===== src/rtl/em_stage_reg_if.sv =====
// E-stage inputs and M-stage outputs of the E/M pipeline register.
// slave is the register side, master is the producer/consumer side.
interface em_stage_reg_if;
    logic [31:0] E_PC;
    logic        E_BD;
    logic [31:0] E_Instr;
    logic [4:0]  E_ExcCode;
    logic [31:0] E_AO;
    logic [31:0] E_HILO;
    logic [1:0]  E_ResSel;
    logic [31:0] E_RTData;
    logic [4:0]  E_WA;
    logic        E_RegWrite;
    logic        E_MemRead;
    logic        E_MemWrite;
    logic        E_excOv;
    logic        E_excOvDM;

    logic [31:0] M_PC;
    logic [31:0] M_Instr;
    logic [31:0] M_Res;
    logic [31:0] M_RTData;
    logic        M_BD;
    logic        M_RegWrite;
    logic        M_MemRead;
    logic        M_MemWrite;
    logic [4:0]  M_WA;
    logic [4:0]  M_ExcCode;
    logic        M_Valid;
    logic        M_FwdEn;
    logic [31:0] M_FwdData;

    modport slave (
        input  E_PC, E_BD, E_Instr, E_ExcCode, E_AO, E_HILO, E_ResSel, E_RTData,
               E_WA, E_RegWrite, E_MemRead, E_MemWrite, E_excOv, E_excOvDM,
        output M_PC, M_Instr, M_Res, M_RTData, M_BD, M_RegWrite, M_MemRead,
               M_MemWrite, M_WA, M_ExcCode, M_Valid, M_FwdEn, M_FwdData
    );

    modport master (
        output E_PC, E_BD, E_Instr, E_ExcCode, E_AO, E_HILO, E_ResSel, E_RTData,
               E_WA, E_RegWrite, E_MemRead, E_MemWrite, E_excOv, E_excOvDM,
        input  M_PC, M_Instr, M_Res, M_RTData, M_BD, M_RegWrite, M_MemRead,
               M_MemWrite, M_WA, M_ExcCode, M_Valid, M_FwdEn, M_FwdData
    );
endinterface


===== src/rtl/em_stage_reg.sv =====
// E/M pipeline register: one-cycle capture with cause merge; en=0 holds, while req/flush
// override the stall (req loads the handler PC, flush inserts a bubble keeping PC/BD).
module em_stage_reg #(
    parameter logic [31:0] RESET_PC   = 32'h0000_3000,
    parameter logic [31:0] HANDLER_PC = 32'h0000_4180
) (
    input  logic           clk,
    input  logic           resetn,
    input  logic           en,
    input  logic           flush,
    input  logic           req,
    em_stage_reg_if.slave  bus
);
    logic [4:0]  exc_merged;
    logic [31:0] res_sel;
    logic        suppress;

    // Upstream cause outranks anything detected in this stage.
    always_comb begin
        exc_merged = 5'd0;
        if (bus.E_ExcCode != 5'd0)
            exc_merged = bus.E_ExcCode;
        else if (bus.E_excOv)
            exc_merged = 5'd12;
        else if (bus.E_excOvDM && bus.E_MemRead)
            exc_merged = 5'd4;
        else if (bus.E_excOvDM && bus.E_MemWrite)
            exc_merged = 5'd5;
    end

    always_comb begin
        res_sel = 32'd0;
        case (bus.E_ResSel)
            2'd0:    res_sel = bus.E_AO;
            2'd1:    res_sel = bus.E_HILO;
            2'd2:    res_sel = bus.E_PC + 32'd8;
            default: res_sel = 32'd0;
        endcase
    end

    assign suppress = (exc_merged != 5'd0);

    always_ff @(posedge clk or negedge resetn) begin
        if (!resetn) begin
            bus.M_PC       <= RESET_PC;
            bus.M_BD       <= 1'b0;
            bus.M_Instr    <= 32'd0;
            bus.M_Res      <= 32'd0;
            bus.M_RTData   <= 32'd0;
            bus.M_WA       <= 5'd0;
            bus.M_ExcCode  <= 5'd0;
            bus.M_RegWrite <= 1'b0;
            bus.M_MemRead  <= 1'b0;
            bus.M_MemWrite <= 1'b0;
            bus.M_Valid    <= 1'b0;
        end else if (req || flush) begin
            bus.M_PC       <= req ? HANDLER_PC : bus.E_PC;
            bus.M_BD       <= req ? 1'b0 : bus.E_BD;
            bus.M_Instr    <= 32'd0;
            bus.M_Res      <= 32'd0;
            bus.M_RTData   <= 32'd0;
            bus.M_WA       <= 5'd0;
            bus.M_ExcCode  <= 5'd0;
            bus.M_RegWrite <= 1'b0;
            bus.M_MemRead  <= 1'b0;
            bus.M_MemWrite <= 1'b0;
            bus.M_Valid    <= 1'b0;
        end else if (en) begin
            bus.M_PC       <= bus.E_PC;
            bus.M_BD       <= bus.E_BD;
            bus.M_Instr    <= bus.E_Instr;
            bus.M_Res      <= res_sel;
            bus.M_RTData   <= bus.E_RTData;
            bus.M_WA       <= bus.E_WA;
            bus.M_ExcCode  <= exc_merged;
            // An excepting instruction still carries PC/BD for EPC but must not write state.
            bus.M_RegWrite <= bus.E_RegWrite & ~suppress;
            bus.M_MemRead  <= bus.E_MemRead  & ~suppress;
            bus.M_MemWrite <= bus.E_MemWrite & ~suppress;
            bus.M_Valid    <= 1'b1;
        end
    end

    assign bus.M_FwdEn   = bus.M_Valid & bus.M_RegWrite & (bus.M_WA != 5'd0);
    assign bus.M_FwdData = bus.M_Res;
endmodule

===== src/flat_wrapper.sv =====
// flat-port wrapper written by rule: the top's interface ports become plain ports
module em_stage_reg_flat 
#(
    parameter logic [31:0] RESET_PC   = 32'h0000_3000,
    parameter logic [31:0] HANDLER_PC = 32'h0000_4180
)
  (clk, resetn, en, flush, req, bus_E_PC, bus_E_BD, bus_E_Instr, bus_E_ExcCode, bus_E_AO, bus_E_HILO, bus_E_ResSel, bus_E_RTData, bus_E_WA, bus_E_RegWrite, bus_E_MemRead, bus_E_MemWrite, bus_E_excOv, bus_E_excOvDM, bus_M_PC, bus_M_Instr, bus_M_Res, bus_M_RTData, bus_M_BD, bus_M_RegWrite, bus_M_MemRead, bus_M_MemWrite, bus_M_WA, bus_M_ExcCode, bus_M_Valid, bus_M_FwdEn, bus_M_FwdData);
  em_stage_reg_if bus_i ();
  input  logic clk;
  input  logic resetn;
  input  logic en;
  input  logic flush;
  input  logic req;
  input wire logic [$bits(bus_i.E_PC)-1:0] bus_E_PC;
  input wire logic [$bits(bus_i.E_BD)-1:0] bus_E_BD;
  input wire logic [$bits(bus_i.E_Instr)-1:0] bus_E_Instr;
  input wire logic [$bits(bus_i.E_ExcCode)-1:0] bus_E_ExcCode;
  input wire logic [$bits(bus_i.E_AO)-1:0] bus_E_AO;
  input wire logic [$bits(bus_i.E_HILO)-1:0] bus_E_HILO;
  input wire logic [$bits(bus_i.E_ResSel)-1:0] bus_E_ResSel;
  input wire logic [$bits(bus_i.E_RTData)-1:0] bus_E_RTData;
  input wire logic [$bits(bus_i.E_WA)-1:0] bus_E_WA;
  input wire logic [$bits(bus_i.E_RegWrite)-1:0] bus_E_RegWrite;
  input wire logic [$bits(bus_i.E_MemRead)-1:0] bus_E_MemRead;
  input wire logic [$bits(bus_i.E_MemWrite)-1:0] bus_E_MemWrite;
  input wire logic [$bits(bus_i.E_excOv)-1:0] bus_E_excOv;
  input wire logic [$bits(bus_i.E_excOvDM)-1:0] bus_E_excOvDM;
  output wire logic [$bits(bus_i.M_PC)-1:0] bus_M_PC;
  output wire logic [$bits(bus_i.M_Instr)-1:0] bus_M_Instr;
  output wire logic [$bits(bus_i.M_Res)-1:0] bus_M_Res;
  output wire logic [$bits(bus_i.M_RTData)-1:0] bus_M_RTData;
  output wire logic [$bits(bus_i.M_BD)-1:0] bus_M_BD;
  output wire logic [$bits(bus_i.M_RegWrite)-1:0] bus_M_RegWrite;
  output wire logic [$bits(bus_i.M_MemRead)-1:0] bus_M_MemRead;
  output wire logic [$bits(bus_i.M_MemWrite)-1:0] bus_M_MemWrite;
  output wire logic [$bits(bus_i.M_WA)-1:0] bus_M_WA;
  output wire logic [$bits(bus_i.M_ExcCode)-1:0] bus_M_ExcCode;
  output wire logic [$bits(bus_i.M_Valid)-1:0] bus_M_Valid;
  output wire logic [$bits(bus_i.M_FwdEn)-1:0] bus_M_FwdEn;
  output wire logic [$bits(bus_i.M_FwdData)-1:0] bus_M_FwdData;
  assign bus_i.E_PC = bus_E_PC;
  assign bus_i.E_BD = bus_E_BD;
  assign bus_i.E_Instr = bus_E_Instr;
  assign bus_i.E_ExcCode = bus_E_ExcCode;
  assign bus_i.E_AO = bus_E_AO;
  assign bus_i.E_HILO = bus_E_HILO;
  assign bus_i.E_ResSel = bus_E_ResSel;
  assign bus_i.E_RTData = bus_E_RTData;
  assign bus_i.E_WA = bus_E_WA;
  assign bus_i.E_RegWrite = bus_E_RegWrite;
  assign bus_i.E_MemRead = bus_E_MemRead;
  assign bus_i.E_MemWrite = bus_E_MemWrite;
  assign bus_i.E_excOv = bus_E_excOv;
  assign bus_i.E_excOvDM = bus_E_excOvDM;
  assign bus_M_PC = bus_i.M_PC;
  assign bus_M_Instr = bus_i.M_Instr;
  assign bus_M_Res = bus_i.M_Res;
  assign bus_M_RTData = bus_i.M_RTData;
  assign bus_M_BD = bus_i.M_BD;
  assign bus_M_RegWrite = bus_i.M_RegWrite;
  assign bus_M_MemRead = bus_i.M_MemRead;
  assign bus_M_MemWrite = bus_i.M_MemWrite;
  assign bus_M_WA = bus_i.M_WA;
  assign bus_M_ExcCode = bus_i.M_ExcCode;
  assign bus_M_Valid = bus_i.M_Valid;
  assign bus_M_FwdEn = bus_i.M_FwdEn;
  assign bus_M_FwdData = bus_i.M_FwdData;
  em_stage_reg #(.RESET_PC(RESET_PC), .HANDLER_PC(HANDLER_PC)) u_core (.clk(clk), .resetn(resetn), .en(en), .flush(flush), .req(req), .bus(bus_i));
endmodule

===== config.mk =====
export PLATFORM = ihp-sg13g2
export DESIGN_NAME = em_stage_reg_flat
export DESIGN_NICKNAME = d
export VERILOG_FILES = /design/src/rtl/em_stage_reg_if.sv /design/src/rtl/em_stage_reg.sv /design/src/flat_wrapper.sv
export SDC_FILE = /design/constraint.sdc
export NUM_CORES = 1
export LEC_CHECK = 0
export ABC_CLOCK_PERIOD_IN_PS = 2600
export BUFFER_PORTS_ARGS = -buffer_cell sg13g2_buf_2
export CAP_MARGIN = 20
export CORE_AREA = 17 17 183 186
export DETAILED_ROUTE_END_ITERATION = 6
export DIE_AREA = 0 0 200 203
export HOLD_SLACK_MARGIN = 0.15
export PLACE_DENSITY = 0.81
export RECOVER_POWER = 50
export SLEW_MARGIN = 20
export SYNTH_ARGS = -nofsm -noshare
export SYNTH_HDL_FRONTEND = slang
export SYNTH_SLANG_ARGS = --single-unit
export TNS_END_PERCENT = 20

===== constraint.sdc =====
create_clock -name clk -period 2.6 [get_ports clk]
set_input_delay 0.26 -clock clk [delete_from_list [all_inputs] [get_ports clk]]
set_output_delay 0.26 -clock clk [all_outputs]
set_load 0.03 [all_outputs]

; Word-level counts from Yosys, hierarchy flattened
; Cells that the tools add are included.
[op_classes]
reduce_logical = 8
n_addsub = 1
bitwise = 6
eq_ne = 2
n_mux = 29
[op_table]
columns = operator, n
row1 = 2-to-1 mux 32 bit, 9
row2 = one-hot mux 32 bit (3 select lines), 1
row3 = 2-to-1 mux 5 bit, 7
row4 = adder 32 x 4 -> 32 bit (second input constant), 1
row5 = nonzero test 5 bit, 3
row6 = 2-to-1 mux 1 bit, 11
row7 = bitwise AND 1 bit, 5
row8 = 2-to-1 mux 3 bit, 1
row9 = == test 2 x 1 -> 1 bit (second input constant), 1
row10 = == test 2 bit (second input constant), 1
row11 = logical AND 1 bit, 2
row12 = logical NOT 2 bit, 1
row13 = nonzero test 2 bit, 1
row14 = logical OR 1 bit, 1
row15 = NOT 1 bit, 1
[word_totals]
regBits = 143
elab_cells = 57
output_inout_bits = 176
in_bits = 183

; Longest topological paths before layout
; Gate-level depths: netlist of run 1.
[depth]
depth_word = 10
depth_mapped = 9
ltp_nobuf = 5

; Worst setup path after synthesis of run 1
; Ideal clock, no wire load.
[synth_timing]
kind = input to register
start = in bus_E_PC[3]
end = reg, netlist name u_core.bus.M_FwdData[23]
t_arrival_ns = 1.035
path_buffers = 3
path_stages = 8
path_slack_ns = 1.436
setup_ns = 0.128
required_ns = 2.472
path_cell_list = buf_8 -> nand3_1 -> nor4_2 -> buf_4 -> buf_8 -> nand3_1 -> xor2_1 -> o21ai_1
[synth_between]
elab_chain_len = 4
[synth_lines]
columns = element, line
row1 = "start, declared", flat_wrapper.sv:14  ; input wire logic [$bits(bus_i.E_PC)-1:0] bus_E_PC;
row2 = adder 32 x 4 -> 32 bit, em_stage_reg.sv:36  ; 2'd2: res_sel = bus.E_PC + 32'd8;
row3 = one-hot mux 32 bit (3 select lines), em_stage_reg.sv:33  ; case (bus.E_ResSel)
row4 = 2-to-1 mux 32 bit, em_stage_reg.sv:68  ; end else if (en) begin
row5 = 2-to-1 mux 32 bit, em_stage_reg.sv:56  ; end else if (req || flush) begin
; Every way passes these cells. The select of a mux whose other input is x is not followed.
; A chain may end at the register's enable or synchronous reset.

; Worst setup path in the final report of run 1
[layout_timing]
start = in bus_E_PC[7]
end = reg, netlist name u_core.bus.M_FwdData[25]
[layout_between]
elab_chain_len = 4
[layout_lines]
columns = element, line
row1 = adder 32 x 4 -> 32 bit, em_stage_reg.sv:36
row2 = one-hot mux 32 bit (3 select lines), em_stage_reg.sv:33
row3 = 2-to-1 mux 32 bit, em_stage_reg.sv:68
row4 = 2-to-1 mux 32 bit, em_stage_reg.sv:56
; Every way passes these cells. The select of a mux whose other input is x is not followed.

==> results.yml, run 1 <==
sta:
  drv_fanout: 1
  slew_viol_final: 0
  timing.fmax_mhz: 579.3
  clock_skew_ns: 0
  fin_setup_tns_ns: 0
  period_share_pct: 66.39
  fin_crit_ns: 1.726
  finalHoldViolCount: 0
  maxSlewHeadroom_pct: 86.04
  rsz0062_at_grt: "no"
  worst_pin_slew_ns: 0.3501
  finalSetupViolCount: 0
  fin_ws_ns: 0.8738
die:
  io_pins: 359
  die_area_um2: 40600
  core_area_um2: 27540
  die_h_um: 203
  die_w_um: 200
  start_util_pct: 44.24
  rows: 44
  taps: 0
cts:
  cts_sinks: 143
  cts_root_buf: "buf_8"
  h-tree-depth: 5
  cts.clk_slew.worst_paths_ns: 0.03
  cts.hold.buffers_added: 117
  clk_path_buf_depth: 3
  postCtsSetupBuffers: 0
  clock_latency_ns: 0.37
  post_cts_resize_count: 0
  cts_tree: "done"
  numCtsBuffers: 49
detailed_routing:
  wl_per_cell_um: 32.51
  drc: 0
  routed_wl_um: 40500
  drt_iter0_markers: 452
  vias: 7488
  ant_nets: 0
  drtPass1Iterations: 5
  avgViaCountPerCell: 6.010
synth:
  ys_warn_count: 1
  syn-num-nets: 882
  synthXorXnorAreaFrac_pct: 3.099
  synth_compound_area_share_pct: 15.55
  ys_ff_latch: 143
  syn_area_um2: 12180
  synthSimpleGateAreaFrac_pct: 10.77
  synth_ff_type: "dfrbpq_1"
  synth_cells: 699
  synth_comb_area_leader: "compound AO/OA/AOI/OAI gates"
  ys_seq_area_share_pct: 57.52
  synth_mux_area_share_pct: 3.575
  synth.distinct_cells: 28
  syn_avg_cell_area_um2: 17.43
placement:
  hpwl_um: 27540
  portBuffers: 358
  gp_congestion: 0.6344
  pre_cts_ws_ns: 0.9245
grt:
  grt_max_degree: 17
  grt_pass1_wl_um: 58310
  grt_overflow: 0
  grt_use_total_pct: 12.73
  grt_pass1_vias: 7592
  antenna_found_initial: 0
layout:
  final_common_cell: "buf_2"
  layout_common_cells: "buf_2, buf_1, dfrbpq_1"
  multi_input_area_um2: 4023
  seqCellArea_um2: 7005
  areaGrowthSynthToFinish_pct: 53.95
  drive_above_1_share_pct: 26.32
  fillers: 1214
  final_core_util_pct: 68.10
  nets: 1416
  diodes: 0
worst_setup_path:
  critPathRequiredTime_ns: 2.84
  r2r_slack_ns: 2.09
  end_kind: "flip-flop"
  timing.rr.start: "u_core.bus.M_RTData[16]$_DFFE_PN0P_"
  path_max_fanout: 8
  crit_end: "u_core.bus.M_FwdData[25]$_DFFE_PN0P_"
  worst_r2r_path_depth: 2
  path_class: "input port to flip-flop"
  setup.worst_path.start: "bus_E_PC[7]"
  crit_path_start_kind: "input port"
  cp.arrival_ns: 1.96
  timing.rr.end: "u_core.bus.M_RTData[16]$_DFFE_PN0P_"
pwr:
  power.density_nw_per_um2: 339.7
  power.leakage_uw: 0.7316
  ir_worst_vdd_mv: 4.053
outcome:
  violations: "max-fanout violations"
  status: "finished, violations left"
worst_hold_path:
  hp-class: "input port to flip-flop"
run:
  maxCapViolations: 0
[metal layers]
metal   wire, um  vias to the layer above  GRT usage [%]
Metal5        41                        -              0
Metal4      2332                        6          1.124
Metal3     18270                      332          19.94
Metal2     19860                     3587          31.00
Metal1         -                     3563              -
[worst min path at each step]
stage               depth (start not counted)                                    to                            start  slack (ns)
CTS                                         5   u_core.bus.M_FwdData[2]$_DFFE_PN0P_                    bus_E_HILO[2]        0.15
global placement                            2       u_core.bus.M_PC[17]$_DFFE_PN0P_  u_core.bus.M_PC[17]$_DFFE_PN0P_        0.27
floorplan                                   2       u_core.bus.M_PC[10]$_DFFE_PN0P_  u_core.bus.M_PC[10]$_DFFE_PN0P_        0.35
global route                                4  u_core.bus.M_FwdData[17]$_DFFE_PN0P_                   bus_E_HILO[17]        0.17
detailed placement                          2        u_core.bus.M_PC[2]$_DFFE_PN0P_   u_core.bus.M_PC[2]$_DFFE_PN0P_        0.28
finish                                      3        u_core.bus.M_Valid$_DFFE_PN0P_                            flush        0.16
[cells by family after synthesis]
family | count (synthesis)
and+or+nand+nor | 148
buffers and inverters | 171
xor gates and xnor gates | 26
AOI/OAI and AO/OA | 187
muxes | 24
DFF | 143
[stage by stage]
stage | cell area [um^2] | hold slack [ns] | total power (uW) | instances
global route | 18760 | 0.1672 | 6525 | 1246
global placement | 15410 | 0.2714 | 3608 | 1065
finish | 18760 | 0.1645 | 6372 | 1246
CTS | 18910 | 0.1527 | 6367 | 1246
floorplan | 12180 | 0.3511 | 3359 | 699
detailed placement | 15410 | 0.2759 | 3618 | 1065
[state kept, by name (all words and copies together) (netlist names)]
signal	cells
u_core.bus.M_Instr	32
u_core.bus.M_WA	5
u_core.bus.M_BD	1
u_core.bus.M_MemRead	1
u_core.bus.M_Valid	1
u_core.bus.M_PC	32
u_core.bus.M_ExcCode	5
u_core.bus.M_FwdData	32
u_core.bus.M_RegWrite	1
u_core.bus.M_RTData	32
u_core.bus.M_MemWrite	1
[synthesized netlist by cell type (all sizes together), types with 11 or more instances]
library cell | n | share of area (%)
o21ai | 60 | 4.5
nor2 | 11 | 0.66
buf | 80 | 5.4
a22oi | 105 | 9.4
xor2 | 18 | 2.1
inv | 91 | 4.1
nand2 | 51 | 3.0
nand3 | 13 | 0.97
mux2 | 24 | 3.6
a21oi | 19 | 1.4
nor3 | 12 | 0.95
dfrbpq | 143 | 58
nand2b | 31 | 2.3
[power by group]
part | internal (uW) | switching, uW | total [uW]
registers | 3070 | 35.1 | 3110
clock network | 1840 | 813 | 2650
logic | 283 | 328 | 611
[final cells by class]
cell class	instances	share of cell area (%)
Sequential cell	143	37.35
Timing Repair Buffer	563	30.10
Multi-Input combinational cell	385	21.45
Clock buffer	49	8.019
Inverter	91	2.650
Clock inverter	15	0.4353
[critical path, stage by stage]
cell,delay (ns)
dlygate4sd3_1,0.36
buf_2,0.11
nand3_1,0.16
nor4_2,0.27
buf_1,0.22
buf_1,0.20
nand4_1,0.17
xor2_1,0.13
o21ai_1,0.08
No activity file was read; power rests on OpenSTA's default activity.
==> run 2, diff against run 1 <==
--- a/config.mk
+++ b/config.mk
@@ -5,12 +5,12 @@
 export SDC_FILE = /design/constraint.sdc
 export NUM_CORES = 1
 export LEC_CHECK = 0
-export ABC_CLOCK_PERIOD_IN_PS = 2600
+export ABC_CLOCK_PERIOD_IN_PS = 1490
 export BUFFER_PORTS_ARGS = -buffer_cell sg13g2_buf_2
 export CAP_MARGIN = 20
-export CORE_AREA = 17 17 183 186
+export CORE_AREA = 17 17 187 190
 export DETAILED_ROUTE_END_ITERATION = 6
-export DIE_AREA = 0 0 200 203
+export DIE_AREA = 0 0 204 207
 export HOLD_SLACK_MARGIN = 0.15
 export PLACE_DENSITY = 0.81
 export RECOVER_POWER = 50
==> constraint.sdc (replaced) <==
create_clock -name clk -period 1.49 [get_ports clk]
set_input_delay 0.149 -clock clk [delete_from_list [all_inputs] [get_ports clk]]
set_output_delay 0.149 -clock clk [all_outputs]
set_load 0.03 [all_outputs]
==> run 2 against run 1 <==
Compared with the run above: the run ends with max-fanout violations, negative setup slack unresolved; sequential power grew 75%; routed wire length up 10%; clock power increased by 75%; flip-flop and latch count is the same; worst hold slack improved by 0.010 ns; total power up 78%; critical path depth fell by 1; critical path type unchanged; largest cell class is now non-clock buffers.
==> results.yml, run 2 (synthesis results as in run 1) <==
outcome:
  status: "finished, violations left"
  violations: "max-fanout violations, negative setup slack"
grt:
  grt_pass1_vias: 7969
  grt_pass1_wl_um: 64120
  grt_overflow: 0
  grt_max_degree: 17
  antenna_found_initial: 0
  grt_use_total_pct: 13.72
worst_setup_path:
  crit_path_start_kind: "input port"
  cpMostUsedCell: "dlygate4sd3_1"
  critPathSlowestCell: "dlygate4sd3_1"
  path_max_fanout: 4
  crit_path_cell_trace: "dlygate4sd3_1 > buf_2 > nor4_2 > nor2b_2 > and4_2 > a22oi_1 > dlygate4sd3_1 > inv_1"
  end_kind: "flip-flop"
  cp.arrival_ns: 1.76
  critPathRequiredTime_ns: 1.74
  path_class: "input port to flip-flop"
  max_stage_delay_ns: 0.41
  worst_r2r_path_depth: 3
die:
  io_pins: 359
  taps: 0
  die_w_um: 204
  core_area_um2: 28820
  rows: 45
  die_h_um: 207
  die_area_um2: 42230
  start_util_pct: 42.27
layout:
  drive_above_1_share_pct: 32.41
  areaGrowthSynthToFinish_pct: 66.42
  layout_common_cells: "buf_2, dlygate4sd3_1, dfrbpq_1"
  diodes: 0
  nets: 1500
  stdcell_count: 1330
  fillers: 1162
  final_common_cell: "buf_2"
detailed_routing:
  drt_iter0_markers: 699
  ant_nets: 0
  routed_wl_um: 44700
  vias: 8086
  drc: 0
  drtPass1Iterations: 5
  avgViaCountPerCell: 6.080
  wl_per_cell_um: 33.61
sta:
  period_share_pct: 101.3
  finalSetupViolCount: 4
  timing.fmax_mhz: 662.5
  finalHoldViolCount: 0
  maxSlewHeadroom_pct: 84.30
  slew_viol_final: 0
  drv_fanout: 1
  fin_crit_ns: 1.509
  clock_skew_ns: 0
  rsz0062_at_grt: "yes"
  worst_pin_slew_ns: 0.3937
  fin_ws_ns: -0.01939
pwr:
  ir_worst_vdd_mv: 18.64
  power.density_nw_per_um2: 558.5
  finalPower_uw: 11320
  power.leakage_uw: 0.7609
cts:
  cts.clk_slew.worst_paths_ns: 0.03
  h-tree-depth: 5
  clock_latency_ns: 0.37
  cts_root_buf: "buf_8"
  cts_sinks: 143
  numCtsBuffers: 49
  cts_tree: "done"
  clk_path_buf_depth: 3
worst_hold_path:
  hp-class: "input port to flip-flop"
  hold_path_depth: 4
placement:
  portBuffers: 358
  place_inst: 1078
  gp_congestion: 0.6152
  hpwl_um: 27730
run:
  maxCapViolations: 0
## run 2: changes by cell type in the layout (fill, tap and decap cells not counted), moves of 2 or more
cell,delta
buf_2,+92
buf_1,-84
buf_4,+2
dlygate4sd3_1,+69
buf_8,+5
## run 2: power by group
group	internal, uW	switching, uW
sequential	5360	62.8
clock	3210	1440
combinational	636	609
## run 2: stage by stage
| step | area (um^2) | setup TNS, ns | util (%) | setup slack (ns) | hold slack, ns |
|---|---|---|---|---|---|
| after detailed placement | 15660 | 0 | 54.35 | 0.09296 | 0.2753 |
| after CTS | 20290 | 0 | 70.39 | 0.01198 | 0.1512 |
| after global routing | 20280 | -0.1509 | 70.35 | -0.06209 | 0.1755 |
| after global placement | 15660 | 0 | 54.35 | 0.1161 | 0.2707 |
| final | 20280 | -0.06181 | 70.35 | -0.01939 | 0.1746 |
| after floorplan | 12180 | 0 | - | 0.4373 | 0.2460 |
## run 2: what timing repair did
item | CTS | global route
resized for setup | 0 | 6
hold endpoints to repair | 151 | 0
setup endpoints to repair | 0 | 13
hold buffers | 186 | 0
setup buffers | 0 | 2
## run 2: final timing paths
check / start / endpoint / slack (ns)
max: bus_E_ExcCode[1] / u_core.bus.M_MemRead$_DFFE_PN0P_ / -0.02
min: req / u_core.bus.M_ExcCode[3]$_DFFE_PN0P_ / 0.17
min in group asynchronous: resetn / u_core.bus.M_RTData[14]$_DFFE_PN0P_ / 0.42
max in group asynchronous: resetn / u_core.bus.M_Instr[6]$_DFFE_PN0P_ / 0.23
min reg2reg: u_core.bus.M_PC[1]$_DFFE_PN0P_ / u_core.bus.M_PC[1]$_DFFE_PN0P_ / 0.28
max reg2reg: u_core.bus.M_FwdData[11]$_DFFE_PN0P_ / u_core.bus.M_FwdData[11]$_DFFE_PN0P_ / 0.60
## run 2: final cells by class
cell class | count | area, um^2 | area share [%]
inverter | 91 | 497.1 | 2.452
timing repair buffer | 647 | 7145 | 35.24
clock inverter | 15 | 81.65 | 0.4027
clock buffer | 49 | 1504 | 7.418
sequential | 143 | 7005 | 34.55
multi-input combinational | 385 | 4042 | 19.94
## run 2: critical path, delay by kind of cell
kind / cells / cell delay (ns)
AOI/OAI and AO/OA: 1 / 0.07
buffers and inverters: 4 / 0.93
and+or+nand+nor: 3 / 0.63
## run 2: metal layers
metal | GRT usage, % | wire length [um] | up-vias
Metal1 | - | - | 3729
Metal5 | 0 | 24 | -
Metal3 | 19.05 | 18020 | 517
Metal2 | 35.81 | 22610 | 3836
Metal4 | 2.421 | 4054 | 4
==> run 3, diff against run 2 <==
--- a/config.mk
+++ b/config.mk
@@ -5,15 +5,16 @@
 export SDC_FILE = /design/constraint.sdc
 export NUM_CORES = 1
 export LEC_CHECK = 0
-export ABC_CLOCK_PERIOD_IN_PS = 1490
+export ABC_CLOCK_PERIOD_IN_PS = 1500
 export BUFFER_PORTS_ARGS = -buffer_cell sg13g2_buf_2
 export CAP_MARGIN = 20
-export CORE_AREA = 17 17 187 190
+export CORE_AREA = 17 17 183 186
 export DETAILED_ROUTE_END_ITERATION = 6
-export DIE_AREA = 0 0 204 207
+export DIE_AREA = 0 0 200 203
 export HOLD_SLACK_MARGIN = 0.15
 export PLACE_DENSITY = 0.81
 export RECOVER_POWER = 50
+export SETUP_SLACK_MARGIN = 0.3
 export SLEW_MARGIN = 20
 export SYNTH_ARGS = -nofsm -noshare
 export SYNTH_HDL_FRONTEND = slang
==> constraint.sdc (replaced) <==
create_clock -name clk -period 1.5 [get_ports clk]
set_input_delay 0.15 -clock clk [delete_from_list [all_inputs] [get_ports clk]]
set_output_delay 0.15 -clock clk [all_outputs]
set_load 0.03 [all_outputs]
==> run 3 against run 2 <==
Compared with the run above: the run ends with max-fanout violations unresolved; flip-flop and latch count unchanged; critical path type is now input port to asynchronous set/reset pin; sequential share of layout area up 0.50 points; worst hold slack better by 0.0064 ns; final area down 1.4%; register-to-register slack worse by 0.02 ns; routed wire length up 0.69%; combinational power down 3%.
==> results.yml, run 3 (synthesis results as in run 1) <==
worst_setup_path:
  path_class: "input port to asynchronous set/reset pin"
  crit_end: "u_core.bus.M_Instr[17]$_DFFE_PN0P_"
  setup.worst_path.start: "resetn"
  timing.rr.start: "u_core.bus.M_FwdData[7]$_DFFE_PN0P_"
  crit_path_start_kind: "input port"
  worst_r2r_path_depth: 3
  path_max_fanout: 8
  timing.rr.end: "u_core.bus.M_FwdData[7]$_DFFE_PN0P_"
  end_kind: "asynchronous set/reset pin"
  critPathRequiredTime_ns: 1.67
  cp.arrival_ns: 1.52
  r2r_slack_ns: 0.58
layout:
  nets: 1505
  drive_above_1_share_pct: 23.90
  areaGrowthSynthToFinish_pct: 64.05
  diodes: 0
  multi_input_area_um2: 4030
  final_common_cell: "buf_2"
  fillers: 1107
  final_core_util_pct: 72.57
  seqCellArea_um2: 7005
  layout_common_cells: "buf_2, buf_1, dlygate4sd3_1"
sta:
  clock_skew_ns: 0
  timing.fmax_mhz: 738.6
  fin_setup_tns_ns: 0
  rsz0062_at_grt: "yes"
  drv_fanout: 1
  slew_viol_final: 0
  maxSlewHeadroom_pct: 85.82
  fin_crit_ns: 1.354
  finalHoldViolCount: 0
  period_share_pct: 90.26
  finalSetupViolCount: 0
  worst_pin_slew_ns: 0.3557
cts:
  cts_root_buf: "buf_8"
  cts_tree: "done"
  numCtsBuffers: 49
  cts.clk_slew.worst_paths_ns: 0.03
  clock_latency_ns: 0.36
  h-tree-depth: 5
  cts_sinks: 143
  postCtsSetupBuffers: 0
  clk_path_buf_depth: 3
detailed_routing:
  routed_wl_um: 45010
  wl_per_cell_um: 33.71
  drc: 0
  avgViaCountPerCell: 6.085
  drtPass1Iterations: 4
  vias: 8124
  ant_nets: 0
  drt_iter0_markers: 595
grt:
  grt_pass1_wl_um: 65200
  grt_use_total_pct: 14.33
  grt_pass1_vias: 8258
  grt_max_degree: 17
  antenna_found_initial: 0
  grt_overflow: 0
placement:
  gp_congestion: 0.6332
  portBuffers: 358
  hpwl_um: 27450
die:
  die_h_um: 203
  core_area_um2: 27540
  rows: 44
  die_area_um2: 40600
  die_w_um: 200
  taps: 0
  io_pins: 359
  start_util_pct: 44.24
pwr:
  power.density_nw_per_um2: 560.4
  finalPower_uw: 11200
  power.leakage_uw: 0.6854
  ir_worst_vdd_mv: 6.561
outcome:
  violations: "max-fanout violations"
  status: "finished, violations left"
run:
  maxCapViolations: 0
worst_hold_path:
  hp-class: "input port to flip-flop"
[run 3: how the worst min path moves through the flow]
stage / start / to / slack, ns / cells past startpoint
floorplan: resetn / u_core.bus.M_BD$_DFFE_PN0P_ / 0.25 / 0
global placement: u_core.bus.M_PC[1]$_DFFE_PN0P_ / u_core.bus.M_PC[1]$_DFFE_PN0P_ / 0.27 / 2
detailed placement: u_core.bus.M_PC[16]$_DFFE_PN0P_ / u_core.bus.M_PC[16]$_DFFE_PN0P_ / 0.28 / 2
CTS: bus_E_PC[17] / u_core.bus.M_FwdData[21]$_DFFE_PN0P_ / 0.15 / 5
global route: bus_E_PC[17] / u_core.bus.M_FwdData[20]$_DFFE_PN0P_ / 0.18 / 5
finish: bus_E_excOv / u_core.bus.M_MemWrite$_DFFE_PN0P_ / 0.18 / 5
[run 3: power breakdown]
| group | internal (uW) | switching (uW) |
|---|---|---|
| Combinational | 600 | 611 |
| Clock | 3190 | 1410 |
| Sequential | 5330 | 60.8 |
[run 3: critical path, stage by stage]
cell and delay, ns:
dlygate4sd3_1 0.35, buf_1 0.23, buf_8 0.15, buf_1 0.09, buf_1 0.19, buf_2 0.14
buf_1 0.24
[run 3: metrics by stage]
stage	instance area [um^2]	std cells	setup slack, ns	hold WS, ns
floorplan	12180	699	0.4463	0.2470
global placement	15690	1088	0.1382	0.2714
detailed placement	15700	1090	0.1082	0.2757
CTS	20260	1336	0.3144	0.1501
global route	19990	1335	0.1208	0.1822
finish	19990	1335	0.1461	0.1811
[run 3: metal layers]
| metal | track usage, % | vias to the layer above | wire, um |
|---|---|---|---|
| Metal5 | 0 | - | 0 |
| Metal4 | 2.022 | 0 | 3473 |
| Metal3 | 21.03 | 455 | 19090 |
| Metal2 | 35.88 | 3936 | 22450 |
| Metal1 | - | 3733 | - |
[run 3: timing repair]
item	in CTS	in global routing
gates resized for setup	0	2
endpoints found under the hold margin	146	0
endpoints found under the setup margin	0	22
hold buffers	182	0
[run 3: cell type report]
type | instances | share of cell area, %
Timing Repair Buffer | 652 | 34.37
Inverter | 91 | 2.487
Clock inverter | 15 | 0.4085
Clock buffer | 49 | 7.525
Multi-Input combinational cell | 385 | 20.16
Sequential cell | 143 | 35.05
